[config.mk]
export PLATFORM = asap7
export DESIGN_NAME = program_counter
export DESIGN_NICKNAME = d
export VERILOG_FILES = /design/src/rtl/program_counter.sv
export SDC_FILE = /design/constraint.sdc
export NUM_CORES = 1
export LEC_CHECK = 0
export BUFFER_PORTS_ARGS = -buffer_cell BUFx2_ASAP7_75t_R
export CORE_AREA = 2 2 6.1 6.3
export CORNER = BC
export CTS_BUF_LIST = BUFx2_ASAP7_75t_R BUFx4_ASAP7_75t_R BUFx8_ASAP7_75t_R
export DETAILED_ROUTE_END_ITERATION = 8
export DIE_AREA = 0 0 8.1 8.3
export GPL_TIMING_DRIVEN = 0
export PLACE_DENSITY = 0.66
export SYNTH_ARGS = -nofsm -noshare
export SYNTH_HDL_FRONTEND = slang
export SYNTH_SLANG_ARGS = --single-unit
[constraint.sdc]
# times in ps, capacitances in fF
create_clock -name i_clk -period 160 [get_ports i_clk]
set_input_delay 16 -clock i_clk [delete_from_list [all_inputs] [get_ports i_clk]]
set_output_delay 16 -clock i_clk [all_outputs]
set_load 0.5 [all_outputs]
[src/rtl/program_counter.sv]
// program_counter: SAP-U program counter.
// Holds the address of the next instruction. Under control-unit command it
// increments, loads a jump target from the 8-bit bus, or enters a sticky
// HALTED state that only reset can leave. It drives its value onto the bus
// when the control unit raises i_co.
//
// Build option: define PROGRAM_COUNTER_WRAP_FLAG_EN to compile the wrap
// detector. Without it, o_wrap is tied low and no wrap logic exists.
//
// Bus handshake: there is no valid/ready pair here. i_co is a level request
// sampled combinationally. o_bus_oe mirrors i_co in every state, including
// during reset. While o_bus_oe is high, o_bus_out carries the zero-extended
// counter; otherwise it is 8'h00. i_co never changes internal state.
//
// o_dbg_state exposes the FSM state for checkers: 0 = RUN, 1 = HALTED.
module program_counter #(
    parameter int WIDTH = 4
) (
    input  logic             i_clk,
    input  logic             i_reset,
    input  logic             i_ce,
    input  logic             i_jump,
    input  logic             i_halt,
    input  logic             i_co,
    input  logic [7:0]       i_bus_in,
    output logic [WIDTH-1:0] o_pc,
    output logic [7:0]       o_bus_out,
    output logic             o_bus_oe,
    output logic             o_halted,
    output logic             o_wrap,
    output logic             o_dbg_state
);

    typedef enum logic {
        RUN    = 1'b0,
        HALTED = 1'b1
    } state_t;

    state_t           state_q;
    logic [WIDTH-1:0] pc_q;
    logic [7:0]       pc_ext;
    logic             unused_bus;

    // Only the low WIDTH bits of the bus feed a jump; the rest are dropped.
    assign unused_bus = ^i_bus_in;

    // Control FSM: priority halt > jump > count, and HALTED is sticky.
    always_ff @(posedge i_clk) begin
        if (i_reset) begin
            state_q <= RUN;
            pc_q    <= '0;
        end else begin
            case (state_q)
                RUN: begin
                    if (i_halt) begin
                        state_q <= HALTED;
                    end else if (i_jump) begin
                        pc_q <= i_bus_in[WIDTH-1:0];
                    end else if (i_ce) begin
                        pc_q <= pc_q + WIDTH'(1);
                    end
                end
                HALTED: begin
                    state_q <= HALTED;
                end
                default: begin
                    state_q <= RUN;
                end
            endcase
        end
    end

`ifdef PROGRAM_COUNTER_WRAP_FLAG_EN
    logic wrap_q;

    // One-cycle pulse on the edge where an increment rolls all-ones to zero.
    // A jump is never a wrap, and a halt in the same cycle suppresses it.
    always_ff @(posedge i_clk) begin
        if (i_reset) begin
            wrap_q <= 1'b0;
        end else begin
            wrap_q <= (state_q == RUN) && !i_halt && !i_jump && i_ce
                      && (pc_q == {WIDTH{1'b1}});
        end
    end

    assign o_wrap = wrap_q;
`else
    assign o_wrap = 1'b0;
`endif

    // Zero-extend the counter to the bus width; works for WIDTH up to 8.
    always_comb begin
        pc_ext              = '0;
        pc_ext[WIDTH-1:0]   = pc_q;
    end

    assign o_pc        = pc_q;
    assign o_halted    = (state_q == HALTED);
    assign o_dbg_state = state_q;
    assign o_bus_oe    = i_co;
    assign o_bus_out   = i_co ? pc_ext : 8'h00;

endmodule

==> results.cfg, run 1 <==
[clocking]
numCtsBuffers = 3
clk_pin_slew_worst_paths_ps = 10
cts_resized = 0
cts_max_path_buffers = 2
cts_tree = done
clk_latency_ps = 26
root_buffer = BUFx2
clkSinkCount = 5
cts.htree.levels = 1

[routing]
drt-initial-drc-count = 0
vias_per_cell = 4.68
drt_pass1_iterations = 1
post-route-drc-count = 0
antenna_left = 0
wl_um = 148
vias = 515
wl_per_cell_um = 1.35

[worst_setup_path]
cp_slowest_stage_delay_ps = 41
arrival_ps = 160
required_ps = 184
cp_common_cell = OA211x2
crit_path_max_fanout = 5
crit_type = flop to flop
worst-path-buf-inv = 0
cp_top_family = compound AO/OA/AOI/OAI gates
reg2reg_depth = 3
crit_path_end_kind = flop
startpoint_type = flop
crit_chain = OA211x2 > OA211x2 > OA211x2
crit_cells = 3
slowest_stage = DFFHQNx1

[pwr]
seqPwrFrac = 0.362
pwr-share-comb = 0.272
vdd_drop_max_mv = 3.32
power_leakage_nw = 4.95
switchingPower_mw = 0.0403
internal-power_mw = 0.107
pwr-share-clk = 0.366
power_density_mw_per_mm2 = 17900
switching_share = 0.274
p_total_mw = 0.147

[job]
cap_violations = 0

[logic_synthesis]
syn_area_um2 = 5.44
synth_compound_area_frac = 0.247
synth_simple_gate_area_frac = 0.292
yosysUniqueCellTypes = 16
yosysTopAreaCell = DFFHQNx1
synth_top_area_frac = 0.268
synth_xor_area_frac = 0
yosysSeqAreaShare = 0.268
synth_comb_area_leader = simple AND/OR/NAND/NOR gates
avgSynthCellArea_um2 = 0.105
ys_async_sr_fraction = 0
synth_common_cells = AND2x2, INVx1, BUFx2, DFFHQNx1
synth_adder_area_share = 0
yosys_warnings = 1
synth_cells = 52
synthTopCellsByArea = DFFHQNx1, AND2x2, BUFx2
synth_ff_type = DFFHQNx1
synth-seq-cells = 5

[cells_and_area]
n_antenna_cell = 0
syn2layout_area_growth_pct = 51.5
postLayoutCellArea_um2 = 8.24
seqCellArea_um2 = 1.46
nFillCells = 115
multi_input_area_um2 = 2.93
drive_gt1_frac = 0.600
fin_nets = 95

[global_route]
grt_pass1_wl_um = 245
grt_usage = 0.0289
grt_pass1_vias = 512
grt_max_degree = 10
grt.overflow.total = 0

[timing]
fmax_mhz = 7330
finalCriticalPeriod_ps = 136
finClkSkew_ps = 0.893
max-slew-margin-rel = 0.913
rsz0062_at_grt = false
finalHoldViolCount = 0
tns_ps = 0
maxSlewViolCount = 0
period_share = 0.853
setup_viol = 0
tightest_slew_ps = 27.7
worst_slack_ps = 23.6

[floorplanning]
die_h_um = 8.30
coreArea_um2 = 16.2
die_w_um = 8.10
initial_utilization = 0.336
rows = 15
die_area_um2 = 67.2
pin_count = 30

[placed_design]
gp_congestion = 0.482
hpwl_um = 132
pre_cts_ws_ps = 19.1
postPlaceCellArea_um2 = 7.87
portBuffers = 19

[worst_hold_path]
hold_depth = 3
worstHoldPathType = input pin to flop

[status]
status = finished, final reports clean
sequential cells by signal, summed over array words and instances, names as in the netlist:
register and count:
o_pc 4, o_dbg_state 1
layout make-up:
type                    instances  share of cell area
tie cells                       5              0.0265
clock buffers                   4              0.0354
inverters                       8              0.0425
multi-input cells              30               0.356
repair buffers                 20               0.177
well taps                      30               0.106
flip-flops and latches          5               0.177
plain buffers                   8              0.0796
tightest hold or removal path, delay by kind of cell:
kind	cells	cell delay, ps
buffers and inverters	2	23
AND/OR/NAND/NOR	1	8
kinds of logic (layout without fill, tap and decap cells):
kind of cell    Yosys count  count (layout)
simple gates             17              17
flops                     5               5
buf+inv                  16              40
compound gates           13              13
other cells               1               5
layer usage:
layer / part of all wire / global-route usage / routed length [µm] / vias to the layer above
M6: 0 / 0 / 0 / 0
M5: 0.041 / 0.0143 / 6 / 0
M1: - / - / - / 213
M4: 0.20 / 0.0348 / 30 / 7
M3: 0.34 / 0.0427 / 50 / 41
M7: 0 / 0 / 0 / -
M2: 0.41 / 0.0539 / 61 / 254
through the flow:
step           cells  hold WS [ps]   util
3_3_place_gp     105          26.4  0.486
5_1_grt          110          10.0  0.509
6_report         110          9.00  0.509
3_5_place_dp     105          26.5  0.486
4_1_cts          110          8.83  0.509
2_1_floorplan     56          12.4      -
power by group through the flow:
stage | Combinational, mW | Clock, mW | Sequential, mW
global placement | 0.0393 | 0 | 0.0545
floorplan | 0.0260 | 0 | 0.0542
detailed placement | 0.0396 | 0 | 0.0545
global route | 0.0425 | 0.0558 | 0.0535
finish | 0.0401 | 0.0540 | 0.0533
CTS | 0.0402 | 0.0544 | 0.0533
cell usage in the layout (no fill, tap or decap), drive strengths merged, types with 2 or more instances in the layout:
cell | synthesis | routed
AO21 | 4 | 4
AND2 | 8 | 8
OA21 | 4 | 4
OA211 | 4 | 4
BUF | 8 | 32
AND3 | 2 | 2
NOR2 | 3 | 3
INV | 8 | 8
DFFHQN | 5 | 5
TIELO | 1 | 5
repair_timing:
action                                 4_1_cts  5_1_grt
hold buffers                                 1        0
setup buffers                                0        0
endpoints found under the hold margin        1        0
final timing paths:
check	from	end	slack (ps)
worst min register to register	o_dbg_state	o_dbg_state	53
worst max-delay path	o_dbg_state	o_pc[3]	24
worst min-delay path	i_reset	o_dbg_state	9
worst max register to register	o_dbg_state	o_pc[3]	24
No activity file was read; power rests on OpenSTA's default activity.
==> run 2: changes to the inputs <==
--- a/config.mk
+++ b/config.mk
@@ -9,5 +9,5 @@
 export CORE_AREA = 2 2 6.1 6.3
 export CORNER = BC
-export CTS_BUF_LIST = BUFx2_ASAP7_75t_R BUFx4_ASAP7_75t_R BUFx8_ASAP7_75t_R
+export CTS_BUF_LIST = BUFx4_ASAP7_75t_R BUFx8_ASAP7_75t_R BUFx16f_ASAP7_75t_R
 export DETAILED_ROUTE_END_ITERATION = 8
 export DIE_AREA = 0 0 8.1 8.3
==> constraint.sdc (replaced) <==
# times in ps, capacitances in fF
create_clock -name i_clk -period 160 [get_ports i_clk]
set_input_delay 16 -clock i_clk [delete_from_list [all_inputs] [get_ports i_clk]]
set_output_delay 16 -clock i_clk [all_outputs]
set_load 2 [all_outputs]
==> run 2 against run 1 <==
  * Utilization rose by 0.72 points
  * Combinational power up 11%
  * Wire length increased by 0.68%
  * Via count fell by 5.2%
  * Count of clock-buffer cells in the layout is the same
  * Die area stayed put
  * Critical path type is now flop to output port
  * Critical endpoint is now o_bus_out[0]
==> results.cfg, run 2 (synthesis gave the netlist of run 1 again) <==
[timing]
finalHoldViolCount = 0
setup_viol = 0
worst_slack_ps = 17.2
max-slew-margin-rel = 0.914
period_share = 0.892
finalCriticalPeriod_ps = 143
tns_ps = 0
fmax_mhz = 7000
maxSlewViolCount = 0
tightest_slew_ps = 27.5
rsz0062_at_grt = false
finClkSkew_ps = 0.644
hold_slack_ps = 2.18

[worst_setup_path]
required_ps = 144
crit_path_max_fanout = 4
crit_path_end_kind = output port
slowest_stage = DFFHQNx1
cp_slowest_stage_delay_ps = 44
crit_type = flop to output port
startpoint_type = flop
arrival_ps = 127
crit_chain = INVx1 > AND2x2 > BUFx2
worst-path-buf-inv = 2
cp_top_family = flip-flops

[pwr]
power_density_mw_per_mm2 = 21300
vdd_drop_max_mv = 4.31
power_leakage_nw = 5.08

[placed_design]
gp_congestion = 0.482
portBuffers = 19
pre_cts_ws_ps = 19.1
hpwl_um = 132
placed_cells = 105

[cells_and_area]
drive_gt1_frac = 0.600
nFillCells = 113
syn2layout_area_growth_pct = 53.6
n_antenna_cell = 0
multi_input_area_um2 = 2.93
largest_reg_flops = 4
mostFrequentLayoutCell = BUFx2
seqCellArea_um2 = 1.46
fin_nets = 95
fin_cells = 110
most-common-layout-cells = BUFx2, INVx1, AND2x2, TIELOx1, DFFHQNx1

[clocking]
numCtsBuffers = 3
cts.htree.levels = 1
clk_pin_slew_worst_paths_ps = 9
cts_max_path_buffers = 2
root_buffer = BUFx4
cts_tree = done
clk_latency_ps = 34
clkSinkCount = 5

[job]
cap_violations = 0

[routing]
antenna_left = 0
wl_um = 149
drt-initial-drc-count = 4
vias = 488
post-route-drc-count = 0
wl_per_cell_um = 1.35
drt_pass1_iterations = 2
vias_per_cell = 4.44

[global_route]
grt.overflow.total = 0
grt_max_degree = 10
grt_pass1_vias = 520
grt_pass1_wl_um = 247
grt_usage = 0.0289

[worst_hold_path]
worstHoldPathType = input pin to flop

[floorplanning]
die_h_um = 8.30
die_area_um2 = 67.2
rows = 15
die_w_um = 8.10
coreArea_um2 = 16.2
pin_count = 30
initial_utilization = 0.336

[status]
status = finished, final reports clean
==> run 2: changes by cell type in the layout (fill, tap and decap cells not counted) <==
cell / before / now
BUFx4: 0 / 4
BUFx2: 31 / 27
==> run 2: routing by layer <==
metal  vias up  GRT usage  routed length (µm)
M1         213          -                   -
M2         230     0.0539                  59
M3          38     0.0441                  50
M4           7     0.0348                  32
M5           0     0.0124                   6
M6           0          0                   0
M7           -          0                   0
==> run 2: metrics by stage <==
stage / util / cell area, µm² / power, mW
6_report: 0.516 / 8.35 / 0.178
5_1_grt: 0.516 / 8.35 / 0.182
4_1_cts: 0.516 / 8.35 / 0.178
3_5_place_dp: 0.486 / 7.87 / 0.0985
3_3_place_gp: 0.486 / 7.87 / 0.0982
2_1_floorplan: - / 5.61 / 0.0846
==> run 2: power breakdown <==
group	total, mW	internal [mW]	switching, mW
combinational	0.0445	0.0235	0.0210
sequential	0.0534	0.0511	0.00232
clock	0.0798	0.0590	0.0208
total	0.178	0.134	0.0441
==> run 2: worst register-to-register path, stage delays in order, from the launching register on <==
cell and delay [ps]:
DFFHQNx1 41, OA211x2 39, OA211x2 31, OA211x2 22
==> run 2: what timing repair did <==
item                                   4_1_cts  5_1_grt
endpoints found under the hold margin        1        0
hold buffers                                 1        0
setup buffers                                0        0
gates resized for setup                      0        0
==> run 2: worst paths after layout <==
check               from           end  slack, ps  depth (start not counted)
max              o_pc[0]  o_bus_out[0]         17                          3
max reg2reg  o_dbg_state       o_pc[3]         23                          3
min reg2reg  o_dbg_state   o_dbg_state         53                          2
min              i_reset   o_dbg_state          2                          3
==> run 2: final cells by class <==
| cell class | count | area share |
|---|---|---|
| plain buffers | 8 | 0.0785 |
| well taps | 30 | 0.105 |
| flip-flops and latches | 5 | 0.175 |
| repair buffers | 20 | 0.175 |
| clock buffers | 4 | 0.0489 |
| tie cells | 5 | 0.0262 |
| inverters | 8 | 0.0419 |
| multi-input cells | 30 | 0.351 |
